File: src/rtl/nibble_serial_tx_pkg.sv
// Shared definitions for the nibble serial link: frame levels, sizes and the
// FSM state encoding used by both the transmitter and the receiver.
package nibble_serial_tx_pkg;

  localparam int unsigned DATA_BITS  = 4;
  localparam int unsigned DATA_IDX_W = 2;
  localparam logic        START_LVL  = 1'b0;
  localparam logic        STOP_LVL   = 1'b1;

  typedef logic [DATA_BITS-1:0] nibble_t;

  typedef enum logic [2:0] {
    ST_IDLE  = 3'd0,
    ST_START = 3'd1,
    ST_DATA  = 3'd2,
    ST_STOP  = 3'd3,
    ST_GAP   = 3'd4
  } tx_state_e;

  function automatic int unsigned max_u(input int unsigned a, input int unsigned b);
    return (a > b) ? a : b;
  endfunction

endpackage

File: src/rtl/nibble_fifo.sv
// Small nibble FIFO with occupancy count and a registered ready flag.
module nibble_fifo
  import nibble_serial_tx_pkg::*;
#(
  parameter int unsigned DEPTH = 4
) (
  input  logic                         clk,
  input  logic                         rst,
  input  logic                         push,
  input  logic                         pop,
  input  nibble_t                      wdata,
  output nibble_t                      rdata_c,
  output logic                         empty_c,
  output logic                         ready,
  output logic [$clog2(DEPTH+1)-1:0]   count
);

  localparam int unsigned PTR_W = $clog2(DEPTH);
  localparam int unsigned CNT_W = $clog2(DEPTH + 1);

  nibble_t          mem [DEPTH];
  logic [PTR_W-1:0] wr_ptr;
  logic [PTR_W-1:0] rd_ptr;
  logic             full_c;
  logic             wr_en;
  logic             rd_en;

  assign full_c  = (count == CNT_W'(DEPTH));
  assign empty_c = (count == '0);
  assign rdata_c = mem[rd_ptr];
  assign wr_en   = push && !full_c;
  assign rd_en   = pop && !empty_c;

  always_ff @(posedge clk) begin
    if (wr_en) mem[wr_ptr] <= wdata;
  end

  // Ready ignores a same-cycle pop, so it recovers one edge after space frees up.
  always_ff @(posedge clk or posedge rst) begin
    if (rst) begin
      wr_ptr <= '0;
      rd_ptr <= '0;
      count  <= '0;
      ready  <= 1'b1;
    end else begin
      if (wr_en) wr_ptr <= wr_ptr + PTR_W'(1);
      if (rd_en) rd_ptr <= rd_ptr + PTR_W'(1);
      case ({wr_en, rd_en})
        2'b10:   count <= count + CNT_W'(1);
        2'b01:   count <= count - CNT_W'(1);
        default: count <= count;
      endcase
      ready <= !(full_c || (wr_en && (count == CNT_W'(DEPTH - 1))));
    end
  end

endmodule

File: src/rtl/nibble_serial_tx.sv
// Buffers 4-bit codes and serialises each as start, 4 data bits LSB first,
// stop, with optional idle gap, onto a single idle-high line.
module nibble_serial_tx
  import nibble_serial_tx_pkg::*;
#(
  parameter int unsigned FIFO_DEPTH = 4,
  parameter int unsigned BIT_CYCLES = 1,
  parameter int unsigned GAP_BITS   = 0
) (
  input  logic                              clk,
  input  logic                              rst,
  input  logic [3:0]                        i_data,
  input  logic                              i_valid,
  output logic                              o_ready,
  output logic                              o_TX_Bit,
  output logic                              o_busy,
  output logic [$clog2(FIFO_DEPTH+1)-1:0]   o_fifo_count
);

  localparam int unsigned BC_W     = (BIT_CYCLES > 1) ? $clog2(BIT_CYCLES) : 1;
  localparam int unsigned IDX_W    = $clog2(max_u(DATA_BITS, GAP_BITS));
  localparam int unsigned GAP_LAST = (GAP_BITS > 0) ? GAP_BITS - 1 : 0;

  tx_state_e        state, state_n;
  logic [BC_W-1:0]  cnt, cnt_n;
  logic [IDX_W-1:0] idx, idx_n;
  nibble_t          shift, shift_n;
  nibble_t          rdata_c;
  logic             empty_c;
  logic             push_c;
  logic             pop_c;
  logic             bit_done_c;
  logic             frame_end_c;
  logic             tx_n;

  assign push_c     = i_valid && o_ready;
  assign bit_done_c = (cnt == BC_W'(BIT_CYCLES - 1));

  nibble_fifo #(.DEPTH(FIFO_DEPTH)) u_fifo (
    .clk     (clk),
    .rst     (rst),
    .push    (push_c),
    .pop     (pop_c),
    .wdata   (i_data),
    .rdata_c (rdata_c),
    .empty_c (empty_c),
    .ready   (o_ready),
    .count   (o_fifo_count)
  );

  always_ff @(posedge clk or posedge rst) begin
    if (rst) begin
      state    <= ST_IDLE;
      cnt      <= '0;
      idx      <= '0;
      shift    <= '0;
      o_TX_Bit <= STOP_LVL;
      o_busy   <= 1'b0;
    end else begin
      state    <= state_n;
      cnt      <= cnt_n;
      idx      <= idx_n;
      shift    <= shift_n;
      o_TX_Bit <= tx_n;
      o_busy   <= (state_n != ST_IDLE);
    end
  end

  // Next state; frame_end_c funnels IDLE, STOP and GAP into one pop-or-idle exit.
  always_comb begin
    state_n     = state;
    cnt_n       = cnt;
    idx_n       = idx;
    shift_n     = shift;
    pop_c       = 1'b0;
    frame_end_c = 1'b0;
    tx_n        = STOP_LVL;

    if (state != ST_IDLE) cnt_n = bit_done_c ? '0 : cnt + BC_W'(1);

    case (state)
      ST_IDLE:  frame_end_c = 1'b1;
      ST_START: begin
        if (bit_done_c) begin
          state_n = ST_DATA;
          idx_n   = '0;
        end
      end
      ST_DATA: begin
        if (bit_done_c) begin
          if (idx == IDX_W'(DATA_BITS - 1)) state_n = ST_STOP;
          else                              idx_n   = idx + IDX_W'(1);
        end
      end
      ST_STOP: begin
        if (bit_done_c) begin
          if (GAP_BITS > 0) begin
            state_n = ST_GAP;
            idx_n   = '0;
          end else begin
            frame_end_c = 1'b1;
          end
        end
      end
      ST_GAP: begin
        if (bit_done_c) begin
          if (idx == IDX_W'(GAP_LAST)) frame_end_c = 1'b1;
          else                         idx_n       = idx + IDX_W'(1);
        end
      end
      default: state_n = ST_IDLE;
    endcase

    if (frame_end_c) begin
      if (!empty_c) begin
        pop_c   = 1'b1;
        shift_n = rdata_c;
        state_n = ST_START;
        cnt_n   = '0;
      end else begin
        state_n = ST_IDLE;
      end
    end

    case (state_n)
      ST_START: tx_n = START_LVL;
      ST_DATA:  tx_n = shift_n[idx_n[DATA_IDX_W-1:0]];
      default:  tx_n = STOP_LVL;
    endcase
  end

endmodule

File: config.mk
export PLATFORM = asap7
export DESIGN_NAME = nibble_serial_tx
export DESIGN_NICKNAME = d
export VERILOG_FILES = /design/src/rtl/nibble_serial_tx_pkg.sv /design/src/rtl/nibble_fifo.sv /design/src/rtl/nibble_serial_tx.sv
export SDC_FILE = /design/constraint.sdc
export NUM_CORES = 1
export LEC_CHECK = 0
export BUFFER_PORTS_ARGS = -buffer_cell BUFx4_ASAP7_75t_R
export CAP_MARGIN = 30
export CORE_MARGIN = 1
export CORE_UTILIZATION = 24
export CORNER = BC
export CTS_BUF_LIST = BUFx16f_ASAP7_75t_R
export DETAILED_ROUTE_END_ITERATION = 7
export PLACE_DENSITY_LB_ADDON = 0.3
export SLEW_MARGIN = 20
export SYNTH_ARGS = -nofsm -noshare
export SYNTH_HDL_FRONTEND = slang
export SYNTH_SLANG_ARGS = --single-unit
File: constraint.sdc
# times in ps, capacitances in fF
create_clock -name clk -period 480 [get_ports clk]
set_input_delay 48 -clock clk [delete_from_list [all_inputs] [get_ports clk]]
set_output_delay 48 -clock clk [all_outputs]
set_load 0.5 [all_outputs]
File: asap7_excerpts/config.mk
# From asap7/config.mk (excerpt)
# A value set with ?= is a default, which the design's own settings replace.
export DONT_USE_CELLS          = *x1p*_ASAP7* *xp*_ASAP7*
export DONT_USE_CELLS          += SDF* ICG*
export IO_PLACER_H             ?= M4
export IO_PLACER_V             ?= M5
export PLACE_DENSITY ?= 0.60
export MIN_ROUTING_LAYER       ?= M2
export MIN_CLK_ROUTING_LAYER   ?= M4
export MAX_ROUTING_LAYER       ?= M7
File: asap7_excerpts/tech.lef
# From asap7/lef/asap7_tech_1x_201209.lef (excerpt)
LAYER M1
  TYPE ROUTING ;
  DIRECTION VERTICAL ;
  PITCH 0.036 ;
  WIDTH 0.018 ;
END M1
LAYER M2
  TYPE ROUTING ;
  DIRECTION HORIZONTAL ;
  WIDTH 0.018 ;
  PITCH 0.045 0.036 ;
END M2
LAYER M3
  TYPE ROUTING ;
  DIRECTION VERTICAL ;
  PITCH 0.036 ;
  WIDTH 0.018 ;
END M3
LAYER M4
  TYPE ROUTING ;
  DIRECTION HORIZONTAL ;
  PITCH 0.048 ;
  WIDTH 0.024 ;
END M4
LAYER M5
  TYPE ROUTING ;
  DIRECTION VERTICAL ;
  PITCH 0.048 ;
  WIDTH 0.024 ;
END M5
LAYER M6
  TYPE ROUTING ;
  DIRECTION HORIZONTAL ;
  PITCH 0.064 ;
  WIDTH 0.032 ;
END M6
LAYER M7
  TYPE ROUTING ;
  DIRECTION VERTICAL ;
  PITCH 0.064 ;
  WIDTH 0.032 ;
  TYPE ROUTING ;
  DIRECTION VERTICAL ;
END M7
# From asap7/lef/asap7sc7p5t_28_R_1x_220121a.lef (excerpt)
SITE asap7sc7p5t
  CLASS CORE ;
  SIZE 0.054 BY 0.270 ;
END asap7sc7p5t
File: asap7_excerpts/setRC.tcl
# From asap7/setRC.tcl (excerpt)
# kohm/um and fF/um, for estimates until the routed wires are extracted.
set_layer_rc -layer M2 -resistance 4.62311E-02 -capacitance 1.84542E-01
set_layer_rc -layer M3 -resistance 3.63251E-02 -capacitance 1.53955E-01
set_layer_rc -layer M4 -resistance 2.03083E-02 -capacitance 1.89434E-01
set_layer_rc -layer M5 -resistance 1.93005E-02 -capacitance 1.71593E-01
set_layer_rc -layer M6 -resistance 1.18619E-02 -capacitance 1.76146E-01
set_layer_rc -layer M7 -resistance 1.25311E-02 -capacitance 1.47030E-01
set_wire_rc -signal -resistance 3.23151E-02 -capacitance 1.73323E-01
set_wire_rc -clock -resistance 5.13971E-02 -capacitance 1.44549E-01
File: asap7_excerpts/cells.lib
/* An excerpt, not the whole library; the values are those that the flow read. Cells: for some kinds
   of gate, the type with the most instances after synthesis (run 1). It also covers part of the
   worst setup path after layout (run 1). Some of that path's arcs have their delay table, in full.
   The other tables are samples, cut to their first index points. All files have the units and
   conditions of the first. Other cells, attributes and tables are omitted. */
/* asap7/lib/NLDM/asap7sc7p5t_AO_RVT_FF_nldm_211120.lib.gz */
library (asap7sc7p5t_AO_RVT_FF_nldm_211120) {
  delay_model : table_lookup;
  capacitive_load_unit (1,ff);
  leakage_power_unit : "1pW";
  time_unit : "1ps";
  voltage_unit : "1V";
  nom_temperature : 0;
  nom_voltage : 0.77;
  operating_conditions (PVT_0P77V_0C) {
    process : 1;
    temperature : 0;
    voltage : 0.77;
  }
  power_lut_template (power_template_7x7_x1) {
    variable_1 : input_transition_time;
    variable_2 : total_output_net_capacitance;
  }
  cell (AO21x1_ASAP7_75t_R) {
    area : 0.08748;
    leakage_power () {
      value : 82.0151;
    }
    pin (Y) {
      direction : output;
      function : "(A1 * A2) + (B)";
      internal_power () {
        related_pin : "B";
        when : "(!A1 * !A2)";
        rise_power (power_template_7x7_x1) {
          index_1 ("5, 10, 20");
          index_2 ("0.72, 1.44");
          values ( \
            "0.124563, 0.130423", \
            "0.118582, 0.123404", \
            "0.11508, 0.119451" \
          );
        }
      }
    }
    pin (A1) {
      direction : input;
      capacitance : 0.620008;
    }
    pin (A2) {
      direction : input;
      capacitance : 0.634173;
    }
    pin (B) {
      direction : input;
      capacitance : 0.634463;
    }
  }
}
/* asap7/lib/NLDM/asap7sc7p5t_INVBUF_RVT_FF_nldm_220122.lib.gz */
library (asap7sc7p5t_INVBUF_RVT_FF_nldm_211120) {
  lu_table_template (delay_template_7x7_x1) {
    variable_1 : input_net_transition;
    variable_2 : total_output_net_capacitance;
  }
  cell (INVx1_ASAP7_75t_R) {
    area : 0.04374;
    leakage_power () {
      value : 32.6162;
    }
    pin (Y) {
      direction : output;
      function : "!A";
      timing () {
        related_pin : "A";
        timing_sense : negative_unate;
        timing_type : combinational;
        cell_fall (delay_template_7x7_x1) {
          index_1 ("5, 10, 20, 40, 80, 160, 320");
          index_2 ("0.72, 1.44, 2.88, 5.76, 11.52, 23.04, 46.08");
          values ( \
            "4.69356, 6.37879, 9.72935, 16.3992, 29.7051, 56.2699, 109.458", \
            "5.91043, 7.93671, 11.3697, 17.9746, 31.2557, 57.8164, 110.967", \
            "7.4414, 10.1602, 14.3589, 21.2492, 34.4354, 61.0358, 114.182", \
            "9.35102, 13.0167, 18.6943, 27.2499, 40.9069, 67.4718, 120.526", \
            "11.6061, 16.525, 24.021, 35.6269, 53.035, 80.1167, 133.667", \
            "14.0438, 20.6049, 30.6629, 45.8437, 69.4384, 104.651, 159.314", \
            "15.9662, 24.7547, 38.2493, 58.9832, 90.5531, 137.12, 207.424" \
          );
        }
      }
    }
    pin (A) {
      direction : input;
      capacitance : 0.683716;
    }
  }
}
/* asap7/lib/NLDM/asap7sc7p5t_SIMPLE_RVT_FF_nldm_211120.lib.gz */
library (asap7sc7p5t_SIMPLE_RVT_FF_nldm_250407) {
  lu_table_template (delay_template_7x7) {
    variable_1 : input_net_transition;
    variable_2 : total_output_net_capacitance;
  }
  cell (AND4x1_ASAP7_75t_R) {
    area : 0.10206;
    pin (Y) {
      direction : output;
      function : "(A * B * C * D)";
      timing () {
        related_pin : "B";
        timing_sense : positive_unate;
        timing_type : combinational;
        cell_fall (delay_template_7x7) {
          index_1 ("5, 10, 20, 40, 80, 160, 320");
          index_2 ("0.72, 1.44, 2.88, 5.76, 11.52, 23.04, 46.08");
          values ( \
            "10.9878, 12.9142, 16.4161, 23.1534, 36.4947, 63.1116, 116.313", \
            "12.6618, 14.5908, 18.1059, 24.8507, 38.1949, 64.8165, 118.008", \
            "15.3836, 17.3641, 20.9153, 27.675, 41.0276, 67.6652, 120.873", \
            "19.0582, 21.1064, 24.7269, 31.5546, 44.9428, 71.5675, 124.785", \
            "23.9323, 26.1262, 29.8473, 36.6862, 50.1189, 76.7966, 129.995", \
            "30.2833, 32.708, 36.6536, 43.5986, 57.0015, 83.6654, 136.967", \
            "38.2492, 41.1451, 45.6011, 52.8621, 66.3024, 92.9991, 146.259" \
          );
        }
      }
    }
    pin (A) {
      direction : input;
      capacitance : 0.65759;
    }
    pin (B) {
      direction : input;
      capacitance : 0.613859;
    }
    pin (C) {
      direction : input;
      capacitance : 0.612111;
    }
    pin (D) {
      direction : input;
      capacitance : 0.630056;
    }
  }
  cell (NOR2x1_ASAP7_75t_R) {
    area : 0.08748;
    cell_leakage_power : 45.8729;
    leakage_power () {
      value : 45.8729;
    }
    pin (Y) {
      direction : output;
      function : "(!A * !B)";
    }
    pin (A) {
      direction : input;
      capacitance : 1.08944;
    }
    pin (B) {
      direction : input;
      capacitance : 1.10419;
    }
  }
}
/* asap7/lib/NLDM/asap7sc7p5t_SEQ_RVT_FF_nldm_220123.lib */
library (asap7sc7p5t_SEQ_RVT_FF_nldm_220123) {
  power_lut_template (passive_power_template_7x1) {
    variable_1 : input_transition_time;
  }
  cell (DFFASRHQNx1_ASAP7_75t_R) {
    area : 0.37908;
    leakage_power () {
      value : 190.671;
    }
    pin (QN) {
      direction : output;
      function : "IQN";
    }
    pin (CLK) {
      direction : input;
      capacitance : 0.503152;
      internal_power () {
        when : "(!D * !RESETN * !SETN * !QN)";
        rise_power (passive_power_template_7x1) {
          index_1 ("5, 10");
          values ( \
            "0.3345, 0.32966" \
          );
        }
      }
    }
    pin (D) {
      direction : input;
      capacitance : 0.623429;
    }
    pin (RESETN) {
      direction : input;
      capacitance : 0.802909;
    }
    pin (SETN) {
      direction : input;
      capacitance : 1.16446;
    }
    ff (IQN,IQNN) {
      clear : "!SETN";
      clocked_on : "CLK";
      next_state : "!D";
      preset : "!RESETN";
    }
  }
}
After elaboration in Yosys (flattened, before gate mapping). Memory sizes are Yosys's and may differ from the RTL's. Index checks and enable logic that the tools add are counted.

$add $sub $neg: 6. Reductions and logical operators: 15. Eq/ne operators: 11. Muxes and demuxes: 30. Magnitude comparators: 1.

Operators by type and width (count): $mux W1 (13); $eq A3 B2 Y1 const B (4); $mux W3 (4); $mux W2 (5); $pmux W3 S3 (1); $mux W4 (2); $add A2 B1 Y2 const B (3); $eq A3 B1 Y1 const B (2); $eq A3 B3 Y1 const B (2); $logic_not A3 Y1 (2); $pmux W2 S3 (1); $pmux W3 S2 (1); $reduce_bool A3 Y1 (2); $eq A2 B2 Y1 const B (2); $logic_and A1 B1 Y1 (4); $add A3 B1 Y3 const B (1); $logic_not A1 Y1 (3); $lt A2 B3 Y1 const B (1); $pmux W1 S3 (1); $reduce_or A3 Y1 (1); $sub A3 B1 Y3 const B (1); $bmux W1 S2 (1); $eq A2 B1 Y1 const B (1); $logic_not A2 Y1 (1); other kinds (4) (4).

Bits of input ports: 7. Logic and storage cells: 74. Memories: 1. Output and inout port bits: 6. Register bits: 20. Bits in writable memories: 16.

Memories: u_fifo.mem (words 4, bits a word 4, rd ports 1, clocked after memory_dff 0, write ports 1, line nibble_fifo.sv:21) `nibble_t mem [DEPTH];`.

Depth between registers and ports, before layout. Gate-level depths: netlist (run 1).

Depth after elaboration: 8. Depth in mapped cells: 9. Depth with buffers taken out: 8.

Cells and area by module. From an unflattened synthesis (run 1), not the netlist that was laid out.

Cell total of the unflattened synthesis: 221. Area, all modules: 30.020 um2.

By module, submodules not included: nibble_fifo (instances 1, area each 17.715 um2, cells an instance 133); nibble_serial_tx (instances 1, area each 12.306 um2, cells an instance 88).

Worst setup path before layout (run 1). OpenSTA, ideal clock, no wires.

Kind: flip-flop to flip-flop. From: register cnt. To: register o_TX_Bit. Slack: 273.5 ps. Buffers on the path: 2. Stages on the path, launching flop included: 10. Setup time: 5.2 ps. Arrival time: 201.3 ps. Path through: DFFASRHQNx1 > BUFx6f > INVx4 > OR4x1 > AO21x2 > BUFx6f > OR3x1 > AND4x1 > OR4x1 > OA21x2.

Longest elaborated chain between the ends: 6.

RTL lines: start: declaration (line nibble_serial_tx.sv:25) `logic [BC_W-1:0] cnt, cnt_n;`; start signal: assignment (line nibble_serial_tx.sv:61) `cnt <= cnt_n;`; $mux W1 (on tied branches) (line nibble_serial_tx.sv:106, nibble_serial_tx.sv:96); $pmux W1 S3 (line nibble_serial_tx.sv:81) `case (state)`; $mux W4 (line nibble_serial_tx.sv:114) `if (frame_end_c) begin`; $bmux W1 S2 (line nibble_serial_tx.sv:127) `ST_DATA: tx_n = shift_n[idx_n[DATA_IDX_W-1:0]];`; $mux W1 (implied by the code) (line nibble_serial_tx.sv:127); $pmux W1 S2 (*) (line nibble_serial_tx.sv:125) `case (state_n)`; named net tx_n (line nibble_serial_tx.sv:34) `logic tx_n;`; end signal: assignment (line nibble_serial_tx.sv:64) `o_TX_Bit <= tx_n;`; end: declaration (line nibble_serial_tx.sv:15) `output logic o_TX_Bit,`.

The timed path passes the listed nets; every way through them passes the cells marked *. The select of a mux whose other input is x is not followed. A chain may end at the register's enable or synchronous reset.

Worst setup path in the final report (run 1).
From: register state[2]. To: register o_TX_Bit.

Longest elaborated chain between the ends: 6.

RTL lines: start: declaration (line nibble_serial_tx.sv:24) `tx_state_e state, state_n;`; start signal: assignment (line nibble_serial_tx.sv:60) `state <= state_n;`; $eq A3 B3 Y1 (tied with other cells) (line nibble_serial_tx.sv:81); $reduce_or A3 Y1 (no line) (tied with other cells); $pmux W3 S3 / $mux W4 (equally long branches) (line nibble_serial_tx.sv:81, nibble_serial_tx.sv:114); $mux W3 / $bmux W1 S2 (equally long branches) (line nibble_serial_tx.sv:114, nibble_serial_tx.sv:127); $eq A3 B2 Y1 (tied with other cells) (line nibble_serial_tx.sv:125); $pmux W1 S2 (*) (line nibble_serial_tx.sv:125); named net tx_n (line nibble_serial_tx.sv:34).

Marked as above.

Use of the excerpt's cells after synthesis (run 1).
Cells by type: INVx1 (count 26, area 1.137 um2); AO21x1 (count 21, area 1.837 um2); DFFASRHQNx1 (count 20, area 7.582 um2); NOR2x1 (count 18, area 1.575 um2); AND4x1 (count 7, area 0.714 um2); other types (22) (count 113, area 14.216 um2); all cells (count 205, area 27.060 um2).

Worst setup path after layout (run 1), arc by arc. With extracted wires. A load is pins plus wire; the timer also models wire resistance, so a delay can differ from the table's value at that load.

Kind: flip-flop to flip-flop. Clock arrival at the launching flip-flop: 30.0 ps.

Arcs: DFFASRHQNx1 (pins CLK -> QN, edges rise -> rise, wire delay to the input 0.0 ps, input transition 7.6 ps, fanout 11, load capacitance 10.43 fF, cell delay 69.7 ps, output arrival 99.7 ps); INVx1 (pins A -> Y, edges rise -> fall, wire delay to the input 1.0 ps, input transition 73.6 ps, fanout 2, load capacitance 1.36 fF, cell delay 15.4 ps, output arrival 116.1 ps); OR4x1 (pins B -> Y, edges fall -> fall, wire delay to the input 0.0 ps, input transition 20.6 ps, fanout 2, load capacitance 1.35 fF, cell delay 29.4 ps, output arrival 145.6 ps); AO21x2 (pins A1 -> Y, edges fall -> fall, wire delay to the input 0.1 ps, input transition 13.9 ps, fanout 13, load capacitance 13.13 fF, cell delay 33.7 ps, output arrival 179.4 ps); OR3x1 (pins A -> Y, edges fall -> fall, wire delay to the input 3.7 ps, input transition 41.2 ps, fanout 2, load capacitance 1.51 fF, cell delay 29.5 ps, output arrival 212.6 ps); AND4x1 (pins B -> Y, edges fall -> fall, wire delay to the input 0.1 ps, input transition 13.3 ps, fanout 1, load capacitance 0.67 fF, cell delay 13.4 ps, output arrival 226.2 ps); OR4x1 (pins D -> Y, edges fall -> fall, wire delay to the input 0.0 ps, input transition 6.2 ps, fanout 1, load capacitance 0.93 fF, cell delay 26.5 ps, output arrival 252.7 ps); OA21x2 (pins A2 -> Y, edges fall -> fall, wire delay to the input 0.1 ps, input transition 10.9 ps, fanout 1, load capacitance 0.69 fF, cell delay 17.3 ps, output arrival 270.1 ps).

Arrival time: 270.1 ps. Required time: 506.3 ps. Slack: 236.2 ps.

==> results.md, run 1 <==
* GRT Util Overall at 0.0342
* Max VDD drop at 4.42 mV
* Worst EP arrival at ~270 ps
* Fin Clk Skew at 1.94 ps
* Most common cell in the netlist: INVx1
* FP Rows at 39
* Pwr dens at 24000 nW/um^2
* RSZ-0062 raised after global routing: no
* Fill cell count at ~520
* WHS at 37.9 ps
* Final Hold Vio Count at 0
* Slowest stage cell, crit path: DFFASRHQNx1
* Fin nets at 236
* Longest Clk Path Bufs at 2
* Pin count of the biggest net entering global routing at 21
* CP Capture Type: flop
* Synthesized flop and latch total at 36
* Leakage at roughly 0.018 uW
* PortBufs at 12
* Seq pwr share at 0.347
* Critical path startpoint category: flop
* Cts hold-fix bufs at 0
* Sw Share at 0.334
* Yosys warns at 1
* Vias in the first global route at about 1600
* Post-synth cell types at 27
* Depth of the CTS H-tree at 2
* TritonCTS clock tree: built
* Critical Path RT at 506 ps
* Die area at 159 um^2
* Mean post-synth cell area at ~0.13 um^2
* Max frequency at approximately 4.1 GHz
* DR vias/cell at approximately 5.5
* Final Slew Violations at 0
* First-pass GRT wire length at 735 um
* Synth area leader: DFFASRHQNx1
* Worst Path Max Fanout at 13
* Crit-path most repeated cell: OR4x1
* WL/cell at about 1.4 um
* Synthesized instance count at between 200 and 250
* Ys async rst share at 0.556
* DP Worst Slack at 238 ps
* Total power at about 770 uW
* PnR worst setup slack at 236 ps
* Final HPWL DP at 320 um
* Max incr delay on CP at ~70 ps
* Layout cell share with drive strength beyond 1 at 0.230
* Post-route ant nets at 0
* MaxCap Viol Count at 0
* CTS Sinks at 36
* Worst Setup Path Type: flop to flop
* Root buf cell: BUFx16f
* Tightest Pin Transition at 131 ps
* Inst Count DP at 300
* Cts bufs inserted at 5
* Routed WL at between 400 and 500 um
* # setup viols final at 0
* Worst path cell trace: INVx1 -> OR4x1 -> AO21x2 -> OR3x1 -> AND4x1 -> OR4x1 -> OA21x2
* Final Instance Count excl. Fillers at about 310
* Setup TNS at 0 ps
* Worst-Skew Late Latency at approximately 31 ps
* P_int at between 500 and 600 uW
* Post-synthesis sequential area ratio at 0.453
* Placer Congestion at 0.528
* CTS clk-pin slew, worst paths at about 8.7 ps
* Area Overhead vs Synth at 19.1%
* Status: finished, final reports clean
* Top cell type's share of synthesized area at 0.280
* Ranking of synthesized cells by area: DFFASRHQNx1 28%, DFFHQNx1 17%, AO21x1 6.8%
* Clock Power Share at 0.211
* CTS resizes at 0
* Comb power frac at 0.443
* Vias at ~1700
* Chip Height at 12.6 um
* Period utilisation layout at 0.508
* Drt pass-1 iters at 2
* Initial Util at 0.243
* Ports at 13
* Prevailing post-synth register cell: DFFASRHQNx1
* Number of post-CTS setup repair buffers at 0
* Diodes inserted at 0
* Min Tclk post-route at between 200 and 250 ps
* # DRC at 0
* Max-Slew Margin vs Limit at 0.590
* Top cells by count, synth: 26 x INVx1, 21 x AO21x1, 20 x DFFASRHQNx1
* Core Area at 111 um^2
* Congestion Overflow GR at 0
* DIE WIDTH at about 13 um
* Tightest Hold Check Type: input pin to flop
* Psw at 259 uW
* First DRT Iteration DRCs at 24
* Cell Area, Synth at ~27 um^2
state kept, by name (all words and copies together) (netlist names):
| register | count |
|---|---|
| u_fifo.mem | 16 |
| shift | 4 |
| state | 3 |
| u_fifo.count | 3 |
| idx | 2 |
| u_fifo.rd_ptr | 2 |
| u_fifo.wr_ptr | 2 |
| cnt | 1 |
| o_TX_Bit | 1 |
| o_busy | 1 |
| u_fifo.ready | 1 |
area by class of cell:
type,count,area (um^2),share of cell area
Inverter,28,1.28,0.0398
Sequential cell,36,12.2,0.380
Clock inverter,2,0.102,0.00317
Multi-Input combinational cell,126,12.3,0.381
Clock buffer,6,1.92,0.0597
Tap cell,78,2.27,0.0706
Timing Repair Buffer,12,1.22,0.0380
Tie cell,20,0.875,0.0271
metal layers:
layer	share of wire	up-vias	global-route usage	routed length, um
M1	-	700	-	-
M2	0.44	948	0.0807	192
M3	0.48	46	0.0640	206
M4	0.053	12	0.0128	23
M5	0.023	0	0.00994	10
M6	0	0	0	0
M7	0	-	0	0
power by group through the flow:
stage | combinational, uW | sequential, uW | clock [uW]
6_report | 343 | 269 | 163
5_1_grt | 360 | 274 | 168
4_1_cts | 344 | 270 | 165
3_5_place_dp | 343 | 271 | 0
3_3_place_gp | 342 | 272 | 0
2_1_floorplan | 346 | 243 | 0
final timing paths:
path / start / to / slack (ps) / cells after the start
setup / recovery: state[2]$_DFF_PP0_ / o_TX_Bit$_DFF_PP1_ / 236 / 7
hold / removal: i_data[3] / u_fifo.mem[2][3]$_DFFE_PP_ / 38 / 2
setup reg to reg: state[2]$_DFF_PP0_ / o_TX_Bit$_DFF_PP1_ / 236 / 7
hold reg to reg: u_fifo.mem[3][3]$_DFFE_PP_ / u_fifo.mem[3][3]$_DFFE_PP_ / 45 / 2
max in group asynchronous: rst / o_TX_Bit$_DFF_PP1_ / 373 / 2
min in group asynchronous: rst / u_fifo.count[2]$_DFFE_PP0P_ / 54 / 2
layout by cell type (no fill, tap or decap):
| master | synthesis | routed |
|---|---|---|
| AO32x1 | 1 | 1 |
| AO22x1 | 1 | 1 |
| OR4x1 | 3 | 3 |
| INVx1 | 26 | 27 |
| AND2x2 | 9 | 9 |
| XNOR2x2 | 7 | 7 |
| BUFx16f | 0 | 6 |
| BUFx4 | 0 | 12 |
| AND4x1 | 7 | 7 |
| AO21x1 | 21 | 21 |
| NAND2x1 | 17 | 17 |
| AND3x1 | 12 | 12 |
| OA211x2 | 10 | 10 |
| AO21x2 | 1 | 1 |
| TIEHIx1 | 1 | 20 |
| NOR2x1 | 18 | 18 |
| OAI21x1 | 3 | 3 |
| INVx2 | 1 | 2 |
| AOI21x1 | 1 | 1 |
| OR3x1 | 8 | 8 |
| DFFHQNx1 | 16 | 16 |
| OR2x2 | 1 | 1 |
| DFFASRHQNx1 | 20 | 20 |
| INVx4 | 1 | 1 |
| OA21x2 | 4 | 4 |
| OR5x1 | 2 | 2 |
stage by stage:
step	utilization	area (um^2)
after floorplan	-	27.9
after global placement	0.271	30.2
after detailed placement	0.271	30.2
after CTS	0.289	32.2
after global routing	0.289	32.2
final	0.289	32.2
worst max-delay path: cells and delay by family (launching register included):
family / cells / cell delay, ps
buffers and inverters: 1 / 15
AND/OR/NAND/NOR: 4 / 99
flip-flops: 1 / 70
AO/OA/AOI/OAI: 2 / 51
kinds of logic (layout without fill, tap and decap cells):
family                 count (synthesis)  after routing  share of synthesized area
XOR/XNOR                               7              7                     0.0415
other                                  1             20                    0.00162
flip-flops                            36             36                      0.453
AO/OA/AOI/OAI                         42             42                      0.156
buffers and inverters                 42             48                     0.0916
AND/OR/NAND/NOR                       77             77                      0.256
Note: power is estimated with default switching activity, not from simulation.
==> run 2: changes to the inputs <==
--- a/config.mk
+++ b/config.mk
@@ -5,6 +5,7 @@
 export SDC_FILE = /design/constraint.sdc
 export NUM_CORES = 1
 export LEC_CHECK = 0
+export ABC_AREA = 1
 export BUFFER_PORTS_ARGS = -buffer_cell BUFx4_ASAP7_75t_R
 export CAP_MARGIN = 30
 export CORE_MARGIN = 1
==> constraint.sdc (replaced) <==
# times in ps, capacitances in fF
create_clock -name clk -period 200 [get_ports clk]
set_input_delay 20 -clock clk [delete_from_list [all_inputs] [get_ports clk]]
set_output_delay 20 -clock clk [all_outputs]
set_load 0.5 [all_outputs]
==> run 2 against run 1 <==
Clock-buffer cell count down 1. Sequential power up 120%. Non-clock buffer count up 26. Critical path type unchanged. Critical endpoint unchanged.
==> results.md, run 2 <==
* Core Area at roughly 120 um^2
* Period utilisation layout at 0.982
* Post-synth cell types at 31
* CTS clk-pin slew, worst paths at between 8 and 9 ps
* Yosys warns at 1
* Hold depth at 2
* Min Tclk post-route at slightly below 200 ps
* DR vias/cell at roughly 5.2
* Ranking of synthesized cells by area: DFFASRHQNx1 25%, DFFHQNx1 15%, NOR2x1 11%
* Synthesized flop and latch total at 36
* Placer Congestion at roughly 0.53
* Drt pass-1 iters at 2
* Ports at 13
* Reg with most FFs: u_fifo.mem
* Final Hold Vio Count at 0
* Worst EP arrival at between 200 and 250 ps
* Tightest Pin Transition at 102 ps
* TritonCTS clock tree: built
* Mean post-synth cell area at 0.134 um^2
* Worst Reg-to-Reg Cells at 10
* Cell Area, Synth at 30.2 um^2
* Initial Util at 0.244
* Depth of the CTS H-tree at 2
* Worst path cell trace: INVx3 -> NOR2x2 -> BUFx6f -> AOI22x1 -> AOI21x1 -> NOR2x1 -> NOR2x1 -> AOI21x1 -> OAI21x1 -> AOI21x1
* First-pass GRT wire length at 845 um
* Reg2reg setup slack at ~3.5 ps
* Total power at approximately 2200 uW
* Die area at ~170 um^2
* M3 Resource Use GR at 0.0708
* Cts bufs inserted at 5
* Status: finished, final reports clean
* Most common cell in the netlist: NOR2x1
* # setup viols final at 0
* Critical path startpoint category: flop
* Worst Path Max Fanout at 3
* PortBufs at 12
* Crit-path most repeated cell: AOI21x1
* Area Overhead vs Synth at 24.9%
* Vias in the first global route at roughly 1800
* FP Rows at a little over 40
* Routed WL at 484 um
* # DRC at 0
* Top cell type's share of synthesized area at 0.251
* CTS Sinks at 36
* R2R Path Start: state[2]$_DFF_PP0_
* DIE WIDTH at 13.2 um
* Synth area leader: DFFASRHQNx1
* Post-synthesis sequential area ratio at 0.405
* Tightest Hold Check Type: input pin to flop
* Worst Hold Launch: i_data[2]
* Fin nets at ~280
* DRT M2 WL at around 220 um
* M4 Use GR at 0.0106
* Most Crowded Layer GR: M2
* Final Cell Area at around 38 um^2
* Max-Slew Margin vs Limit at 0.683
* Longest Clk Path Bufs at 2
* Root buf cell: BUFx16f
* First DRT Iteration DRCs at 29
* CP Capture Type: flop
* Congestion Overflow GR at 0
* Worst Hold Path EP: u_fifo.mem[3][2]$_DFFE_PP_
* Most frequent cells in the layout: 38 x NOR2x1, 24 x INVx1, 24 x BUFx3
* Wire length on M4 at between 15 and 20 um
* GRT Util Overall at 0.0369
* Cts hold-fix bufs at 0
* RSZ-0062 raised after global routing: yes
* Leakage at 0.0204 uW
* Pwr dens at 57000 nW/um^2
* Most common cell after layout, fill and taps aside: NOR2x1
* Post-route ant nets at 0
* Largest registers: u_fifo.mem x16, shift x4
* Vias at between 1500 and 2000
* Prevailing post-synth register cell: DFFASRHQNx1
* DR WL M3 at 233 um
* Max reg flops at 16
* Critical Path RT at roughly 220 ps
* WL/cell at between 1 and 1.5 um
* Fin Clk Skew at roughly 2 ps
* Final HPWL DP at between 300 and 400 um
* Max incr delay on CP at ~52 ps
* Synthesized instance count at ~230
* Ys async rst share at 0.556
* Buffers & Inverters on Critical Path at 2
* Max frequency at approximately 5 GHz
* Diodes inserted at 0
* Top Family by Delay on Critical Path: compound AO/OA/AOI/OAI gates
* Worst r2r dst: o_TX_Bit$_DFF_PP1_
* Worst-Skew Late Latency at 31 ps
* Max VDD drop at around 14 mV
* Chip Height at about 13 um
* Top cells by count, synth: 38 x NOR2x1, 23 x INVx1, 20 x DFFASRHQNx1, 20 x NAND2x1
* Final Slew Violations at 0
* Pin count of the biggest net entering global routing at 16
* Slowest stage cell, crit path: DFFASRHQNx1
* Placement Cell Area at between 30 and 40 um^2
* Setup TNS at 0 ps
* Layout cell share with drive strength beyond 1 at 0.248
* MaxCap Viol Count at 0
* Worst Setup Path Type: flop to flop
* GR Layer Usage M2 at 0.0899
-- run 2: layout make-up --
cell class | count | area, um^2
Tie cell | 20 | 0.875
Sequential cell | 36 | 12.2
Fill cell | 599 | 86.0
Clock buffer | 5 | 1.60
Tap cell | 82 | 2.39
Multi-Input combinational cell | 149 | 15.6
Timing Repair Buffer | 38 | 3.62
Clock inverter | 3 | 0.160
Inverter | 27 | 1.25
-- run 2: cell families after synthesis --
logic type | synth area share
DFF | 0.405
and+or+nand+nor | 0.278
buffers and inverters | 0.0791
xor gates and xnor gates | 0.0217
AOI/OAI and AO/OA | 0.215
other | 0.00145
-- run 2: worst max path at each step --
stage	start	cells after the start	endpoint	slack [ps]
6_report	state[2]$_DFF_PP0_	10	o_TX_Bit$_DFF_PP1_	4
5_1_grt	state[2]$_DFF_PP0_	10	o_TX_Bit$_DFF_PP1_	-5
4_1_cts	state[1]$_DFF_PP0_	11	o_TX_Bit$_DFF_PP1_	4
3_5_place_dp	state[2]$_DFF_PP0_	11	o_TX_Bit$_DFF_PP1_	6
3_3_place_gp	state[0]$_DFF_PP0_	8	o_TX_Bit$_DFF_PP1_	8
2_1_floorplan	state[0]$_DFF_PP0_	9	u_fifo.count[2]$_DFFE_PP0P_	-13
-- run 2: power breakdown --
group          switching (uW)  internal [uW]  leakage [uW]
Clock                     114            231       0.00171
Sequential               99.8            494       0.00482
Combinational             664            546        0.0139
Total                     878           1270        0.0204
-- run 2: stage by stage --
| stage | hold WS, ps | instances | setup slack (ps) | utilization |
|---|---|---|---|---|
| after floorplan | 23.6 | 245 | -13.1 | - |
| after global placement | 43.2 | 350 | 7.82 | 0.289 |
| after detailed placement | 43.2 | 350 | 6.16 | 0.289 |
| after CTS | 9.40 | 358 | 4.04 | 0.303 |
| after global routing | 9.43 | 360 | -5.09 | 0.305 |
| final | 9.89 | 360 | 3.51 | 0.305 |
-- run 2: what timing repair did --
item,CTS,global route
setup buffers,0,2
setup endpoints to repair,0,1
resized for setup,0,1
-- run 2: metal layers --
metal  up-vias  share of wire
M1         799              -
M2        1028           0.46
M3          45           0.48
M4          11          0.037
M5           0          0.021
M6           0              0
M7           -              0
